**src/rtl/csel_addsub_pipe.sv**
```systemverilog
// csel_addsub_pipe
//
// Pipelined carry-select adder/subtractor with ALU flags.
// The WIDTH-bit operation is split into NB = WIDTH/BLOCK groups. Each group
// computes two sums: one with carry-in 0 and one with carry-in 1. The carry
// coming out of the previous group picks one of them.
// The groups are spread over L = ceil(NB/BPS) register stages. Stage k
// resolves groups k*BPS .. min((k+1)*BPS, NB)-1. Operand slices that are not
// yet resolved are skewed forward alongside the partial result.
// All stages advance together under one valid/ready handshake.
//
// Ports
//   clk        clock, all state on the rising edge
//   rst        synchronous active-high reset
//   in_valid   operand beat present
//   in_ready   beat can be accepted this cycle (combinational from out_ready)
//   a, b       WIDTH-bit two's-complement operands
//   cin        carry (ADC) / borrow (SBB) input
//   op         00 ADD, 01 ADC, 10 SUB, 11 SBB
//   out_valid  result beat present
//   out_ready  consumer takes the result this cycle
//   sum        WIDTH-bit result
//   c, v, z, n carry out of MSB, signed overflow, zero, negative
//
// WIDTH must be a multiple of BLOCK.

module csel_addsub_pipe #(
  parameter int WIDTH = 16,
  parameter int BLOCK = 4,
  parameter int BPS   = 2
) (
  input  logic             clk,
  input  logic             rst,
  input  logic             in_valid,
  output logic             in_ready,
  input  logic [WIDTH-1:0] a,
  input  logic [WIDTH-1:0] b,
  input  logic             cin,
  input  logic [1:0]       op,
  output logic             out_valid,
  input  logic             out_ready,
  output logic [WIDTH-1:0] sum,
  output logic             c,
  output logic             v,
  output logic             z,
  output logic             n
);

  localparam int NB = WIDTH / BLOCK;
  localparam int L  = (NB + BPS - 1) / BPS;

  // Per-stage registers. Stage L-1 is the output stage.
  logic [L-1:0]     vld_q, vld_d;
  logic [L-1:0]     cy_q, cy_d;
  logic [WIDTH-1:0] a_q   [L];
  logic [WIDTH-1:0] a_d   [L];
  logic [WIDTH-1:0] bp_q  [L];
  logic [WIDTH-1:0] bp_d  [L];
  logic [WIDTH-1:0] sum_q [L];
  logic [WIDTH-1:0] sum_d [L];
  logic             v_q, v_d;
  logic             z_q, z_d;
  logic             n_q, n_d;

  logic             en;
  logic [WIDTH-1:0] bp_in;
  logic             c0;

  // Working values while one stage is being evaluated.
  logic             st_vld;
  logic             st_cy;
  logic [WIDTH-1:0] st_a;
  logic [WIDTH-1:0] st_bp;
  logic [WIDTH-1:0] st_sum;
  logic [BLOCK:0]   blk_lo;
  logic [BLOCK:0]   blk_hi;

  // One global advance: the whole pipe either moves or holds.
  assign en       = !vld_q[L-1] || out_ready;
  assign in_ready = en;

  // Effective B operand and carry-in.
  // SBB takes cin as a borrow, so the adder's carry-in is its inverse.
  always_comb begin
    bp_in = op[1] ? ~b : b;
    case (op)
      2'b00:   c0 = 1'b0;
      2'b01:   c0 = cin;
      2'b10:   c0 = 1'b1;
      default: c0 = ~cin;
    endcase
  end

  always_comb begin
    st_vld = 1'b0;
    st_cy  = 1'b0;
    st_a   = '0;
    st_bp  = '0;
    st_sum = '0;
    blk_lo = '0;
    blk_hi = '0;
    vld_d  = '0;
    cy_d   = '0;
    v_d    = 1'b0;
    z_d    = 1'b0;
    n_d    = 1'b0;
    for (int k = 0; k < L; k++) begin
      a_d[k]   = '0;
      bp_d[k]  = '0;
      sum_d[k] = '0;
    end

    for (int k = 0; k < L; k++) begin
      if (k == 0) begin
        st_vld = in_valid;
        st_a   = a;
        st_bp  = bp_in;
        st_sum = '0;
        st_cy  = c0;
      end else begin
        st_vld = vld_q[k-1];
        st_a   = a_q[k-1];
        st_bp  = bp_q[k-1];
        st_sum = sum_q[k-1];
        st_cy  = cy_q[k-1];
      end

      // Both group sums are formed independently of the incoming carry.
      // The carry only drives the select, so no ripple crosses a group.
      for (int j = 0; j < BPS; j++) begin
        if (k * BPS + j < NB) begin
          blk_lo = {1'b0, st_a[(k*BPS+j)*BLOCK +: BLOCK]}
                 + {1'b0, st_bp[(k*BPS+j)*BLOCK +: BLOCK]};
          blk_hi = {1'b0, st_a[(k*BPS+j)*BLOCK +: BLOCK]}
                 + {1'b0, st_bp[(k*BPS+j)*BLOCK +: BLOCK]}
                 + {{BLOCK{1'b0}}, 1'b1};
          if (st_cy) begin
            st_sum[(k*BPS+j)*BLOCK +: BLOCK] = blk_hi[BLOCK-1:0];
            st_cy                            = blk_hi[BLOCK];
          end else begin
            st_sum[(k*BPS+j)*BLOCK +: BLOCK] = blk_lo[BLOCK-1:0];
            st_cy                            = blk_lo[BLOCK];
          end
        end
      end

      vld_d[k] = st_vld;
      a_d[k]   = st_a;
      bp_d[k]  = st_bp;
      sum_d[k] = st_sum;
      cy_d[k]  = st_cy;

      if (k == L - 1) begin
        v_d = (st_a[WIDTH-1] == st_bp[WIDTH-1]) && (st_sum[WIDTH-1] != st_a[WIDTH-1]);
        z_d = ~|st_sum;
        n_d = st_sum[WIDTH-1];
      end
    end
  end

  always_ff @(posedge clk) begin
    if (rst) begin
      vld_q <= '0;
      cy_q  <= '0;
      v_q   <= 1'b0;
      z_q   <= 1'b0;
      n_q   <= 1'b0;
      for (int k = 0; k < L; k++) begin
        a_q[k]   <= '0;
        bp_q[k]  <= '0;
        sum_q[k] <= '0;
      end
    end else if (en) begin
      vld_q <= vld_d;
      cy_q  <= cy_d;
      v_q   <= v_d;
      z_q   <= z_d;
      n_q   <= n_d;
      for (int k = 0; k < L; k++) begin
        a_q[k]   <= a_d[k];
        bp_q[k]  <= bp_d[k];
        sum_q[k] <= sum_d[k];
      end
    end
  end

  assign out_valid = vld_q[L-1];
  assign sum       = sum_q[L-1];
  assign c         = cy_q[L-1];
  assign v         = v_q;
  assign z         = z_q;
  assign n         = n_q;

endmodule

```
**config.mk**
```make
export PLATFORM = ihp-sg13g2
export DESIGN_NAME = csel_addsub_pipe
export DESIGN_NICKNAME = d
export VERILOG_FILES = /design/src/rtl/csel_addsub_pipe.sv
export SDC_FILE = /design/constraint.sdc
export NUM_CORES = 1
export LEC_CHECK = 0
export BUFFER_PORTS_ARGS = -buffer_cell sg13g2_buf_1
export CORE_ASPECT_RATIO = 0.7
export CORE_MARGIN = 18
export CORE_UTILIZATION = 50
export DETAILED_ROUTE_END_ITERATION = 16
export PLACE_DENSITY = 0.76
export SETUP_SLACK_MARGIN = 0.4
export SYNTH_ARGS = -nofsm -noshare
export SYNTH_HDL_FRONTEND = slang
export SYNTH_SLANG_ARGS = --single-unit
```
**constraint.sdc**
```tcl
create_clock -name clk -period 1.55 [get_ports clk]
set_input_delay 0.31 -clock clk [delete_from_list [all_inputs] [get_ports clk]]
set_output_delay 0.31 -clock clk [all_outputs]
set_load 0.1 [all_outputs]
```
# [Yosys cells after proc, flatten, opt, wreduce, memory -nomap -nowiden]
# Memories as Yosys holds them, arrays and structs flattened.
# Index checks and enable logic that the tools add are counted.
[totals] ff_bits=7 mem_bits_rw=96 out_inout_bits=22 wordCells=55 n_memories=3
[classes] addsub=8 n_eq_ne=4 mux=21 bitwise_logic=8 reduce_logical=6
[memory_table] name="a_q" depth=2 width=16 rd=1 rd_ports_with_merged_regs=0 write_ports=2 line="55" source="logic [WIDTH-1:0] a_q [L];"
[memory_table] name="bp_q" depth=2 width=16 rd=1 rd_ports_with_merged_regs=0 write_ports=2 line="57" source="logic [WIDTH-1:0] bp_q [L];"
[memory_table] name="sum_q" depth=2 width=16 rd=2 rd_ports_with_merged_regs=0 write_ports=2 line="59" source="logic [WIDTH-1:0] sum_q [L];"
[op_table] operator="16-bit 2-to-1 mux" n=7
[op_table] operator="4-bit by 4-bit adder with 5-bit output" n=4
[op_table] operator="5-bit by 1-bit adder with 5-bit output (second input constant)" n=4
[op_table] operator="4-bit 2-to-1 mux" n=4
[op_table] operator="16-bit NOT" n=1
[op_table] operator="16-bit OR reduction" n=1
[op_table] operator="1-bit 2-to-1 mux" n=9
[op_table] operator="1-bit bitwise OR" n=6
[op_table] operator="1-bit case mux with 3 select lines" n=1
[op_table] operator="2-bit by 1-bit equality test with 1-bit output (second input constant)" n=1
[op_table] operator="2-bit equality test (second input constant)" n=1
[op_table] operator="1-bit logical NOT" n=2
[op_table] operator="2-bit logical NOT" n=1
[op_table] operator="1-bit equality test" n=1
[op_table] operator="1-bit logical AND" n=1
[op_table] operator="1-bit logical OR" n=1
[op_table] operator="1-bit inequality test" n=1
[op_table] operator="1-bit NOT" n=1

# [Logic depth before layout (Yosys ltp)]
# Gate-level depths: netlist of run 1.
[depth] ltp_word=7 mapped_depth=10 mapped_depth_nobuf=9

# [Worst setup path before layout of run 1]
# Ideal clock, no wire load.
[synth_path] path_kind="input-to-reg" from="input port op[1]" to="memory sum_q[0][6]" setup_time_ps=147 t_arrival_ps=1416 setup_slack_ps=-13 cell_stages=10 path_buffers=1 cell_sequence="buf_16 -> nor2b_2 -> a22oi_1 -> o21ai_1 -> a21oi_1 -> a22oi_1 -> xnor2_1 -> a21o_1 -> xor2_1 -> a21oi_1"
[synth_lines] item="start: declaration" line="39" source="input logic [1:0] op,"
[synth_lines] item="end: declaration" line="59"

# [Worst setup path after layout of run 1]
[layout_path] from="memory bp_q[0][8]" to="register z_q, in the netlist z"
[layout_via] elab_chain_cells=7
[layout_rtl] item="start: declaration" line="57"
[layout_rtl] item="memory 2 x 16 bit (*)"
[layout_rtl] item="4-bit by 4-bit adder with 5-bit output (*)" line="133, 135"
[layout_rtl] item="5-bit by 1-bit adder with 5-bit output" line="136" source="+ {{BLOCK{1'b0}}, 1'b1};"
[layout_rtl] item="1-bit 2-to-1 mux" line="137" source="if (st_cy) begin"
[layout_rtl] item="4-bit 2-to-1 mux" line="137"
[layout_rtl] item="16-bit OR reduction (*)" line="155" source="z_d = ~|st_sum;"
[layout_rtl] item="1-bit logical NOT (*)" line="155"
[layout_rtl] item="end signal: assignment" line="177" source="z_q <= z_d;"
[layout_rtl] item="end: declaration" line="62" source="logic z_q, z_d;"
# Every way passes the cells marked *; elsewhere a longest branch is shown, timed or not.
# A chain may end at the register's enable or synchronous reset.

==> flow_results.xml, run 1 <==
<?xml version="1.0" encoding="UTF-8"?>
<metrics>
  <group name="cts">
    <metric name="tritoncts_num_sinks" unit="">47</metric>
    <metric name="cts_max_path_buffers" unit="">2</metric>
    <metric name="cts.reportedPaths.clkPinSlew" unit="ns">0.05</metric>
    <metric name="htree_levels" unit="">3</metric>
    <metric name="clock-root-buffer" unit="">buf_4</metric>
    <metric name="worstSkewPairLatency" unit="ns">0.23</metric>
    <metric name="cts_tree" unit="">done</metric>
    <metric name="tritoncts_buffers" unit="">9</metric>
  </group>
  <group name="global_route">
    <metric name="top_usage_layer" unit="">Metal2</metric>
    <metric name="globalRoutemetal2Util" unit="%">18.8</metric>
    <metric name="globalRouteOverflowTotal" unit="">0</metric>
    <metric name="metal3_routing_resource_usage_after_global_routing" unit="%">12.0</metric>
    <metric name="grt_pass1_vias" unit="">3037</metric>
    <metric name="grt_max_degree" unit="">9</metric>
    <metric name="routing_usage_on_metal4" unit="%">0.136</metric>
    <metric name="grt_util_all_layers" unit="%">7.53</metric>
    <metric name="grt_pass1_wl" unit="mm">17.9</metric>
    <metric name="antenna_violations_before_repair" unit="">0</metric>
  </group>
  <group name="die">
    <metric name="ioPinCount" unit="">61</metric>
    <metric name="design.die.area" unit="sq um">20000</metric>
    <metric name="die-height" unit="um">124</metric>
    <metric name="core_area" unit="sq um">10400</metric>
    <metric name="num_tap_cells" unit="">0</metric>
    <metric name="die_w" unit="um">161</metric>
    <metric name="starting_utilization_of_the_core_area" unit="%">53.1</metric>
    <metric name="core.rowCount" unit="">22</metric>
  </group>
  <group name="min_path">
    <metric name="holdPathStages" unit="">3</metric>
    <metric name="hold_start" unit="">a[9]</metric>
    <metric name="hold_class" unit="">in -&gt; reg</metric>
    <metric name="min_delay_worst_endpoint" unit="">a_q[0][9]</metric>
  </group>
  <group name="cells_and_area">
    <metric name="drive_gt1_share" unit="%">8.17</metric>
    <metric name="flow.area_growth_from_synthesis" unit="%">29.8</metric>
    <metric name="stdcell_count" unit="">563</metric>
    <metric name="antenna_diode_count" unit="">0</metric>
    <metric name="utilization" unit="%">68.9</metric>
    <metric name="finalNetCount" unit="">597</metric>
    <metric name="fillCellCount" unit="">519</metric>
    <metric name="finish.instance_area" unit="sq um">7150</metric>
  </group>
  <group name="yosys">
    <metric name="yosys-top-cells-area" unit="">dfrbpq_1 (42%), nand2_1 (8.0%), xnor2_1 (6.8%)</metric>
    <metric name="postSynthRegisterBits" unit="">47</metric>
    <metric name="synth_area_leader_cell" unit="">dfrbpq_1</metric>
    <metric name="postSynthCellCount" unit="">379</metric>
    <metric name="synthesis.yosys.warnings" unit="">1</metric>
    <metric name="yosys.cell_types.count" unit="">29</metric>
    <metric name="dominantRegCellSynth" unit="">dfrbpq_1</metric>
    <metric name="synth_seq_area_share" unit="%">41.8</metric>
    <metric name="syn_area" unit="sq um">5510</metric>
    <metric name="synth_top_area_share" unit="%">41.8</metric>
    <metric name="syn_avg_cell_area" unit="sq um">14.5</metric>
  </group>
  <group name="sta">
    <metric name="final.setup.worst_slack" unit="ns">0.0311</metric>
    <metric name="max_fanout_violation_count" unit="">0</metric>
    <metric name="fin_crit" unit="ns">1.52</metric>
    <metric name="timing_worst_slew_pin_value" unit="ns">0.434</metric>
    <metric name="max_clock_freq" unit="MHz">658</metric>
    <metric name="setup_viol_count_final" unit="">0</metric>
    <metric name="grt_setup_unrepaired" unit="">true</metric>
    <metric name="total_negative_slack" unit="ns">0</metric>
    <metric name="slew_headroom" unit="%">82.7</metric>
    <metric name="finalHoldWorstSlack" unit="ns">0.250</metric>
    <metric name="fin_crit_sh" unit="%">98.0</metric>
    <metric name="slew_violations" unit="">0</metric>
    <metric name="finClkSkew" unit="ns">0.00902</metric>
    <metric name="timing_hold_violations_final" unit="">0</metric>
  </group>
  <group name="run">
    <metric name="max-cap-violations" unit="">0</metric>
  </group>
  <group name="pwr">
    <metric name="power.internal" unit="mW">2.33</metric>
    <metric name="total_power" unit="mW">3.16</metric>
    <metric name="switchingPower" unit="uW">831</metric>
    <metric name="vdd_ir_drop_max" unit="V">0.00787</metric>
    <metric name="p_per_area" unit="nW/um^2">442</metric>
    <metric name="power_frac_seq" unit="%">58.5</metric>
    <metric name="cellLeakagePower" unit="nW">240</metric>
    <metric name="power_switching_share" unit="%">26.3</metric>
    <metric name="comb_power_share" unit="%">24.4</metric>
    <metric name="power.share.clock" unit="%">17.0</metric>
  </group>
  <group name="routing">
    <metric name="detail_route.wl_per_cell" unit="um">19.7</metric>
    <metric name="routed_wirelength" unit="mm">11.1</metric>
    <metric name="route.detailed.vias_per_inst" unit="">5.26</metric>
    <metric name="vias" unit="">2960</metric>
    <metric name="initialDrtViolationCount" unit="">149</metric>
    <metric name="drt_pass_1_iters" unit="">4</metric>
    <metric name="postRouteAntennaNets" unit="">0</metric>
    <metric name="drc" unit="">0</metric>
  </group>
  <group name="setup_path">
    <metric name="cp_data_required_time" unit="ns">1.67</metric>
    <metric name="worst-setup-path-type" unit="">reg -&gt; reg</metric>
    <metric name="r2r.worst_path.cells" unit="">9</metric>
    <metric name="timing.rr.end" unit="">z</metric>
    <metric name="path_max_fanout" unit="">4</metric>
    <metric name="crit_path_start_kind" unit="">register</metric>
    <metric name="critPathArrivalTime" unit="ns">1.64</metric>
    <metric name="worst-r2r-setup-slack" unit="ns">0.03</metric>
    <metric name="endpoint_kind" unit="">register</metric>
    <metric name="worst_r2r_startpoint" unit="">bp_q[0][8]</metric>
  </group>
  <group name="placed_design">
    <metric name="place_hpwl" unit="mm">8.75</metric>
    <metric name="placed_cell_area" unit="sq um">6620</metric>
    <metric name="buffer_ports.inserted" unit="">60</metric>
    <metric name="dp.cells" unit="">533</metric>
    <metric name="place.gp.congestion" unit="">0.482</metric>
    <metric name="post-place-ws" unit="ns">-0.205</metric>
  </group>
  <group name="status">
    <metric name="run_status" unit="">completed</metric>
  </group>
</metrics>
==> cell usage in the layout (no fill, tap or decap), drive strengths merged, types with 4 or more instances in the layout <==
cell,netlist,final
a22oi,6,6
and2,12,12
nand2b,6,6
nor2,38,38
a221oi,5,5
xnor2,26,26
or2,6,6
tiehi,1,47
or3,4,4
nor2b,6,6
o21ai,25,25
a21oi,38,38
xor2,23,23
nor3,19,19
nand2,61,61
inv,13,14
a21o,10,10
dfrbpq,47,47
nand3,6,6
nor4,5,5
buf,16,153
==> layout make-up <==
cell class	instances	area (sq um)	share of cell area [%]
clock buffers	15	174	2.43
clock inverters	1	5.44	0.0761
inverters	13	72.6	1.01
multi-input cells	302	3020	42.3
flip-flops and latches	47	2310	32.3
tie cells	47	341	4.77
repair buffers	138	1220	17.1
==> routing by layer <==
layer / up-vias / wire [um]
Metal5: - / 0
Metal4: 0 / 401
Metal3: 64 / 4850
Metal1: 1628 / -
Metal2: 1268 / 5850
==> critical path, cell delays in order, from the launching register on <==
cell and delay (ns):
dfrbpq_2 0.22, a22oi_1 0.11, o21ai_1 0.14, nand3_1 0.14, a21o_1 0.17, a21oi_2 0.11, a21oi_2 0.09, o21ai_1 0.11
xor2_1 0.18, a21o_1 0.14
==> worst max-delay path by stage <==
stage	from	end	slack (ns)	depth (start not counted)
3_5_place_dp	op[1]	cy_q[0]	-0.21	11
3_3_place_gp	op[1]	sum_q[0][6]	-0.14	11
4_1_cts	bp_q[0][9]	z	0.07	9
2_1_floorplan	op[1]	cy_q[0]	0.002	10
6_report	bp_q[0][8]	z	0.03	9
5_1_grt	bp_q[0][8]	z	-0.09	9
==> synth_stat cells, drive strengths merged, types with 2 or more instances <==
cell type,instances
a21o,10
a21oi,38
a221oi,5
a22oi,6
and2,12
and3,2
and4,2
buf,16
dfrbpq,47
inv,13
nand2,61
nand2b,6
nand3,6
nor2,38
nor2b,6
nor3,19
nor4,5
o21ai,25
or2,6
or3,4
xnor2,26
xor2,23
==> power groups by stage <==
| stage | sequential, mW | clock (mW) | combinational, mW |
|---|---|---|---|
| finish | 1.85 | 0.538 | 0.772 |
| global route | 1.86 | 0.604 | 0.840 |
| CTS | 1.85 | 0.558 | 0.751 |
| detailed placement | 1.87 | 0 | 0.718 |
| global placement | 1.87 | 0 | 0.704 |
| floorplan | 2.05 | 0 | 0.343 |
==> flip-flops by register name (all words and copies together) (netlist names) <==
name   cells
z          1
bp_q       8
a_q        8
sum_q     24
cy_q       2
v          1
vld_q      2
n          1
==> timing repair <==
item / 4_1_cts / 5_1_grt
hold buffers: 0 / 0
setup buffers: 12 / 2
gates resized for setup: 24 / 13
setup endpoints to repair: 27 / 32
pin swaps: 22 / 12
==> kinds of logic after synthesis <==
group                     Yosys count  synth area share [%]
other                               1                 0.132
AOI/OAI and AO/OA                  84                  15.4
xor gates and xnor gates           49                  12.9
and+or+nand+nor                   168                  25.4
DFF                                47                  41.8
buffers and inverters              29                  4.08
muxes                               1                 0.329
Note: power is estimated with default switching activity, not from simulation.
==> inputs of run 2 (changes only) <==
PLACE_DENSITY = 0.78   (was 0.76)
==> flow_results.xml, run 2 (synthesized netlist as in run 1, its figures left out) <==
<?xml version="1.0" encoding="UTF-8"?>
<metrics>
  <group name="die">
    <metric name="starting_utilization_of_the_core_area" unit="%">53.1</metric>
    <metric name="die-height" unit="um">124</metric>
    <metric name="num_tap_cells" unit="">0</metric>
    <metric name="core.rowCount" unit="">22</metric>
    <metric name="design.die.area" unit="sq um">20000</metric>
    <metric name="die_w" unit="um">161</metric>
    <metric name="core_area" unit="sq um">10400</metric>
    <metric name="ioPinCount" unit="">61</metric>
  </group>
  <group name="setup_path">
    <metric name="path_max_fanout" unit="">4</metric>
    <metric name="crit_path_start_kind" unit="">register</metric>
    <metric name="cp_data_required_time" unit="ns">1.67</metric>
    <metric name="endpoint_kind" unit="">register</metric>
    <metric name="worst-setup-path-type" unit="">reg -&gt; reg</metric>
    <metric name="critPathArrivalTime" unit="ns">1.65</metric>
  </group>
  <group name="placed_design">
    <metric name="buffer_ports.inserted" unit="">60</metric>
    <metric name="place_hpwl" unit="mm">9.28</metric>
    <metric name="place.gp.congestion" unit="">0.486</metric>
  </group>
  <group name="cells_and_area">
    <metric name="layout_top_registers" unit="">sum_q (24), a_q (8), bp_q (8)</metric>
    <metric name="layout_common_cells" unit="">buf_1 (135), nand2_1 (59), tiehi (47), dfrbpq_1 (42), nor2_1 (36)</metric>
    <metric name="largest_register_ff_count" unit="">24</metric>
    <metric name="fillCellCount" unit="">527</metric>
    <metric name="antenna_diode_count" unit="">0</metric>
    <metric name="drive_gt1_share" unit="%">9.55</metric>
    <metric name="flow.area_growth_from_synthesis" unit="%">32.4</metric>
    <metric name="largest_register" unit="">sum_q</metric>
    <metric name="layout_commonest_cell" unit="">buf_1</metric>
    <metric name="finalNetCount" unit="">610</metric>
  </group>
  <group name="sta">
    <metric name="slew_violations" unit="">0</metric>
    <metric name="timing_worst_slew_pin_value" unit="ns">0.425</metric>
    <metric name="max_fanout_violation_count" unit="">0</metric>
    <metric name="finClkSkew" unit="ns">0.00673</metric>
    <metric name="total_negative_slack" unit="ns">0</metric>
    <metric name="max_clock_freq" unit="MHz">653</metric>
    <metric name="fin_crit_sh" unit="%">98.8</metric>
    <metric name="grt_setup_unrepaired" unit="">true</metric>
    <metric name="fin_crit" unit="ns">1.53</metric>
    <metric name="setup_viol_count_final" unit="">0</metric>
    <metric name="timing_hold_violations_final" unit="">0</metric>
    <metric name="slew_headroom" unit="%">83.1</metric>
  </group>
  <group name="pwr">
    <metric name="p_per_area" unit="nW/um^2">438</metric>
    <metric name="vdd_ir_drop_max" unit="V">0.0216</metric>
    <metric name="total_power" unit="mW">3.20</metric>
    <metric name="cellLeakagePower" unit="nW">229</metric>
  </group>
  <group name="cts">
    <metric name="clock-root-buffer" unit="">buf_4</metric>
    <metric name="tritoncts_buffers" unit="">9</metric>
    <metric name="cts_tree" unit="">done</metric>
    <metric name="tritoncts_num_sinks" unit="">47</metric>
    <metric name="cts.reportedPaths.clkPinSlew" unit="ns">0.05</metric>
    <metric name="htree_levels" unit="">3</metric>
    <metric name="worstSkewPairLatency" unit="ns">0.23</metric>
    <metric name="cts_max_path_buffers" unit="">2</metric>
  </group>
  <group name="routing">
    <metric name="route.detailed.vias_per_inst" unit="">5.38</metric>
    <metric name="postRouteAntennaNets" unit="">0</metric>
    <metric name="drc" unit="">0</metric>
    <metric name="vias" unit="">3098</metric>
    <metric name="drt_pass_1_iters" unit="">4</metric>
    <metric name="routed_wirelength" unit="mm">11.9</metric>
    <metric name="initialDrtViolationCount" unit="">186</metric>
    <metric name="detail_route.wl_per_cell" unit="um">20.7</metric>
  </group>
  <group name="run">
    <metric name="max-cap-violations" unit="">0</metric>
  </group>
  <group name="global_route">
    <metric name="antenna_violations_before_repair" unit="">0</metric>
    <metric name="grt_max_degree" unit="">9</metric>
    <metric name="grt_util_all_layers" unit="%">8.14</metric>
    <metric name="grt_pass1_vias" unit="">3172</metric>
    <metric name="globalRouteOverflowTotal" unit="">0</metric>
    <metric name="grt_pass1_wl" unit="mm">19.2</metric>
  </group>
  <group name="status">
    <metric name="run_status" unit="">completed</metric>
  </group>
  <group name="min_path">
    <metric name="hold_class" unit="">in -&gt; reg</metric>
  </group>
</metrics>
==> run 2: final cells by class <==
| type | instances | area [sq um] | share of cell area, % |
|---|---|---|---|
| Timing Repair Buffer | 151 | 1340 | 18.3 |
| Inverter | 13 | 72.6 | 0.995 |
| Multi-Input combinational cell | 302 | 3060 | 41.9 |
| Tie cell | 47 | 341 | 4.67 |
| Clock inverter | 1 | 5.44 | 0.0746 |
| Clock buffer | 15 | 174 | 2.39 |
| Sequential cell | 47 | 2310 | 31.7 |
==> run 2: timing repair <==
| item | CTS | global route |
|---|---|---|
| setup buffers | 7 | 16 |
| resized for setup | 25 | 19 |
| hold buffers | 0 | 0 |
| setup endpoints to repair | 30 | 37 |
| pin swaps | 23 | 21 |
==> run 2: layer usage <==
layer	track usage, %	wire length [um]	part of all wire [%]
Metal3	12.5	5010	42
Metal5	0	0	0
Metal4	0.385	559	4.7
Metal2	20.6	6330	53
==> run 2: report_power, final <==
part / switching (mW) / internal, mW / total (mW)
combinational: 0.510 / 0.295 / 0.805
sequential: 0.0618 / 1.79 / 1.85
clock: 0.280 / 0.259 / 0.539
total: 0.852 / 2.35 / 3.20
==> run 2: worst paths after layout <==
check | from | endpoint | slack, ns | cells past startpoint
setup / recovery | bp_q[0][9] | sum_q[0][31] | 0.02 | 11
hold / removal | a[15] | a_q[0][15] | 0.25 | 3
setup reg to reg | bp_q[0][9] | sum_q[0][31] | 0.02 | 11
hold reg to reg | sum_q[0][17] | sum_q[0][17] | 0.29 | 2
==> run 2: per-stage QoR <==
step / cells / hold WS, ns / cell area, sq um / utilization, % / worst slack (ns)
floorplan: 425 / 0.270 / 5870 / - / 0.00177
global placement: 537 / 0.282 / 6660 / 64.1 / -0.136
detailed placement: 537 / 0.286 / 6660 / 64.1 / -0.248
CTS: 560 / 0.238 / 7060 / 68.0 / 0.0650
global route: 576 / 0.230 / 7300 / 70.3 / -0.110
finish: 576 / 0.248 / 7300 / 70.3 / 0.0188
==> run 2: critical path, cell delays in order (launching register included) <==
cell	delay [ns]
dfrbpq_2	0.21
a22oi_1	0.11
o21ai_1	0.15
nand3_1	0.13
a21o_1	0.18
a21oi_2	0.12
nand2_2	0.07
xnor2_1	0.11
buf_2	0.12
buf_2	0.08
nor2_2	0.03
a21o_1	0.11
==> inputs of run 3 (changes only) <==
CTS_BUF_LIST = sg13g2_buf_8   (was default)
==> flow_results.xml, run 3 (synthesized netlist as in run 1, its figures left out) <==
<?xml version="1.0" encoding="UTF-8"?>
<metrics>
  <group name="status">
    <metric name="run_status" unit="">completed</metric>
  </group>
  <group name="cts">
    <metric name="cts.reportedPaths.clkPinSlew" unit="ns">0.03</metric>
    <metric name="cts_tree" unit="">done</metric>
    <metric name="htree_levels" unit="">3</metric>
    <metric name="clock-root-buffer" unit="">buf_8</metric>
    <metric name="worstSkewPairLatency" unit="ns">0.17</metric>
    <metric name="tritoncts_num_sinks" unit="">47</metric>
    <metric name="tritoncts_buffers" unit="">9</metric>
    <metric name="hold_buffers" unit="">0</metric>
    <metric name="cts_max_path_buffers" unit="">2</metric>
  </group>
  <group name="routing">
    <metric name="detail_route.wirelength.metal2" unit="mm">6.17</metric>
    <metric name="postRouteAntennaNets" unit="">0</metric>
    <metric name="route.detailed.vias_per_inst" unit="">5.41</metric>
    <metric name="drt_pass_1_iters" unit="">4</metric>
    <metric name="drc" unit="">0</metric>
    <metric name="routed_wirelength" unit="mm">11.8</metric>
    <metric name="initialDrtViolationCount" unit="">163</metric>
    <metric name="vias" unit="">3045</metric>
    <metric name="metal4_routed_length" unit="um">661</metric>
    <metric name="detail_route.wl_per_cell" unit="um">20.9</metric>
    <metric name="wl_metal3" unit="mm">4.90</metric>
  </group>
  <group name="setup_path">
    <metric name="crit_path_start_kind" unit="">register</metric>
    <metric name="endpoint_kind" unit="">register</metric>
    <metric name="worst-setup-path-type" unit="">reg -&gt; reg</metric>
    <metric name="path_max_fanout" unit="">4</metric>
    <metric name="worst-r2r-setup-slack" unit="ns">0.008</metric>
    <metric name="cp_data_required_time" unit="ns">1.61</metric>
    <metric name="critPathArrivalTime" unit="ns">1.60</metric>
  </group>
  <group name="cells_and_area">
    <metric name="largest_register_ff_count" unit="">24</metric>
    <metric name="layout_top_registers" unit="">sum_q (24), a_q (8), bp_q (8)</metric>
    <metric name="drive_gt1_share" unit="%">9.59</metric>
    <metric name="layout_common_cells" unit="">buf_1 (117), nand2_1 (58), tiehi (47), dfrbpq_1 (42), nor2_1 (36)</metric>
    <metric name="layout_commonest_cell" unit="">buf_1</metric>
    <metric name="finalNetCount" unit="">597</metric>
    <metric name="largest_register" unit="">sum_q</metric>
    <metric name="finish.instance_area" unit="sq um">7260</metric>
    <metric name="antenna_diode_count" unit="">0</metric>
    <metric name="flow.area_growth_from_synthesis" unit="%">31.7</metric>
  </group>
  <group name="placed_design">
    <metric name="buffer_ports.inserted" unit="">60</metric>
    <metric name="place_hpwl" unit="mm">9.28</metric>
    <metric name="post-place-ws" unit="ns">-0.248</metric>
    <metric name="placed_cell_area" unit="sq um">6660</metric>
    <metric name="place.gp.congestion" unit="">0.486</metric>
  </group>
  <group name="global_route">
    <metric name="antenna_violations_before_repair" unit="">0</metric>
    <metric name="grt_max_degree" unit="">9</metric>
    <metric name="grt_pass1_wl" unit="mm">19.2</metric>
    <metric name="grt_util_all_layers" unit="%">8.17</metric>
    <metric name="grt_pass1_vias" unit="">3166</metric>
    <metric name="globalRouteOverflowTotal" unit="">0</metric>
  </group>
  <group name="min_path">
    <metric name="hold_class" unit="">reg -&gt; reg</metric>
  </group>
  <group name="sta">
    <metric name="fin_crit" unit="ns">1.54</metric>
    <metric name="timing_worst_slew_pin_value" unit="ns">0.440</metric>
    <metric name="final.setup.worst_slack" unit="ns">0.00810</metric>
    <metric name="timing_hold_violations_final" unit="">0</metric>
    <metric name="slew_violations" unit="">0</metric>
    <metric name="fin_crit_sh" unit="%">99.5</metric>
    <metric name="max_fanout_violation_count" unit="">0</metric>
    <metric name="grt_setup_unrepaired" unit="">true</metric>
    <metric name="finClkSkew" unit="ns">0.00381</metric>
    <metric name="slew_headroom" unit="%">82.4</metric>
    <metric name="max_clock_freq" unit="MHz">649</metric>
    <metric name="setup_viol_count_final" unit="">0</metric>
  </group>
  <group name="pwr">
    <metric name="vdd_ir_drop_max" unit="V">0.0327</metric>
    <metric name="p_per_area" unit="nW/um^2">470</metric>
    <metric name="cellLeakagePower" unit="nW">234</metric>
    <metric name="total_power" unit="mW">3.41</metric>
  </group>
  <group name="die">
    <metric name="num_tap_cells" unit="">0</metric>
    <metric name="core_area" unit="sq um">10400</metric>
    <metric name="die_w" unit="um">161</metric>
    <metric name="die-height" unit="um">124</metric>
    <metric name="starting_utilization_of_the_core_area" unit="%">53.1</metric>
    <metric name="ioPinCount" unit="">61</metric>
    <metric name="design.die.area" unit="sq um">20000</metric>
    <metric name="core.rowCount" unit="">22</metric>
  </group>
  <group name="run">
    <metric name="max-cap-violations" unit="">0</metric>
  </group>
</metrics>
## run 3: cell types whose count changed in the layout (fill, tap and decap cells not counted), moves of 3 or more
cell | previous run | this run
buf_2 | 15 | 12
buf_4 | 10 | 2
inv_1 | 13 | 18
buf_8 | 1 | 12
buf_1 | 135 | 117
## run 3: per-stage QoR
step           instances  utilization, %  TNS [ns]  hold WS, ns
2_1_floorplan        425               -         0        0.270
3_3_place_gp         537            64.1    -0.742        0.282
3_5_place_dp         537            64.1     -1.23        0.286
4_1_cts              559            68.6         0        0.296
5_1_grt              563            69.9    -0.919        0.293
6_report             563            69.9         0        0.289
## run 3: critical path, stage by stage, from the launching register on
cell      delay (ns)
dfrbpq_2        0.20
a22oi_1         0.11
o21ai_1         0.15
nand3_1         0.14
a21o_1          0.17
a21oi_2         0.12
nand2_2         0.07
xnor2_1         0.16
buf_1           0.12
nor4_2          0.04
or3_1           0.15
## run 3: layout make-up
class	count	area, sq um
Fill cell	528	3120
Multi-Input combinational cell	302	3040
Sequential cell	47	2310
Timing Repair Buffer	138	1240
Tie cell	47	341
Clock buffer	9	212
Inverter	13	74.4
Clock inverter	7	38.1
## run 3: report_power, final
group | switching, mW | total, mW | internal (mW)
sequential | 0.0618 | 1.86 | 1.80
clock | 0.321 | 0.762 | 0.441
combinational | 0.504 | 0.790 | 0.286
## run 3: final timing paths
path	cells after the start	startpoint	end
min	2	sum_q[0][17]	sum_q[0][17]
max reg2reg	10	bp_q[0][9]	v
min reg2reg	2	sum_q[0][17]	sum_q[0][17]
max	10	bp_q[0][9]	v
## run 3: layer usage
layer,vias to the layer above,GRT usage (%),part of all wire [%]
Metal1,1629,-,-
Metal2,1321,20.8,52
Metal3,92,12.5,42
Metal4,3,0.385,5.6
Metal5,-,0,0.31
## run 3: what timing repair did
action                                 in CTS  in global routing
endpoints found under the hold margin       0                  0
pin swaps                                  18                 14
gates resized for setup                    24                 22
setup endpoints to repair                  32                 41
setup buffers                               6                  4
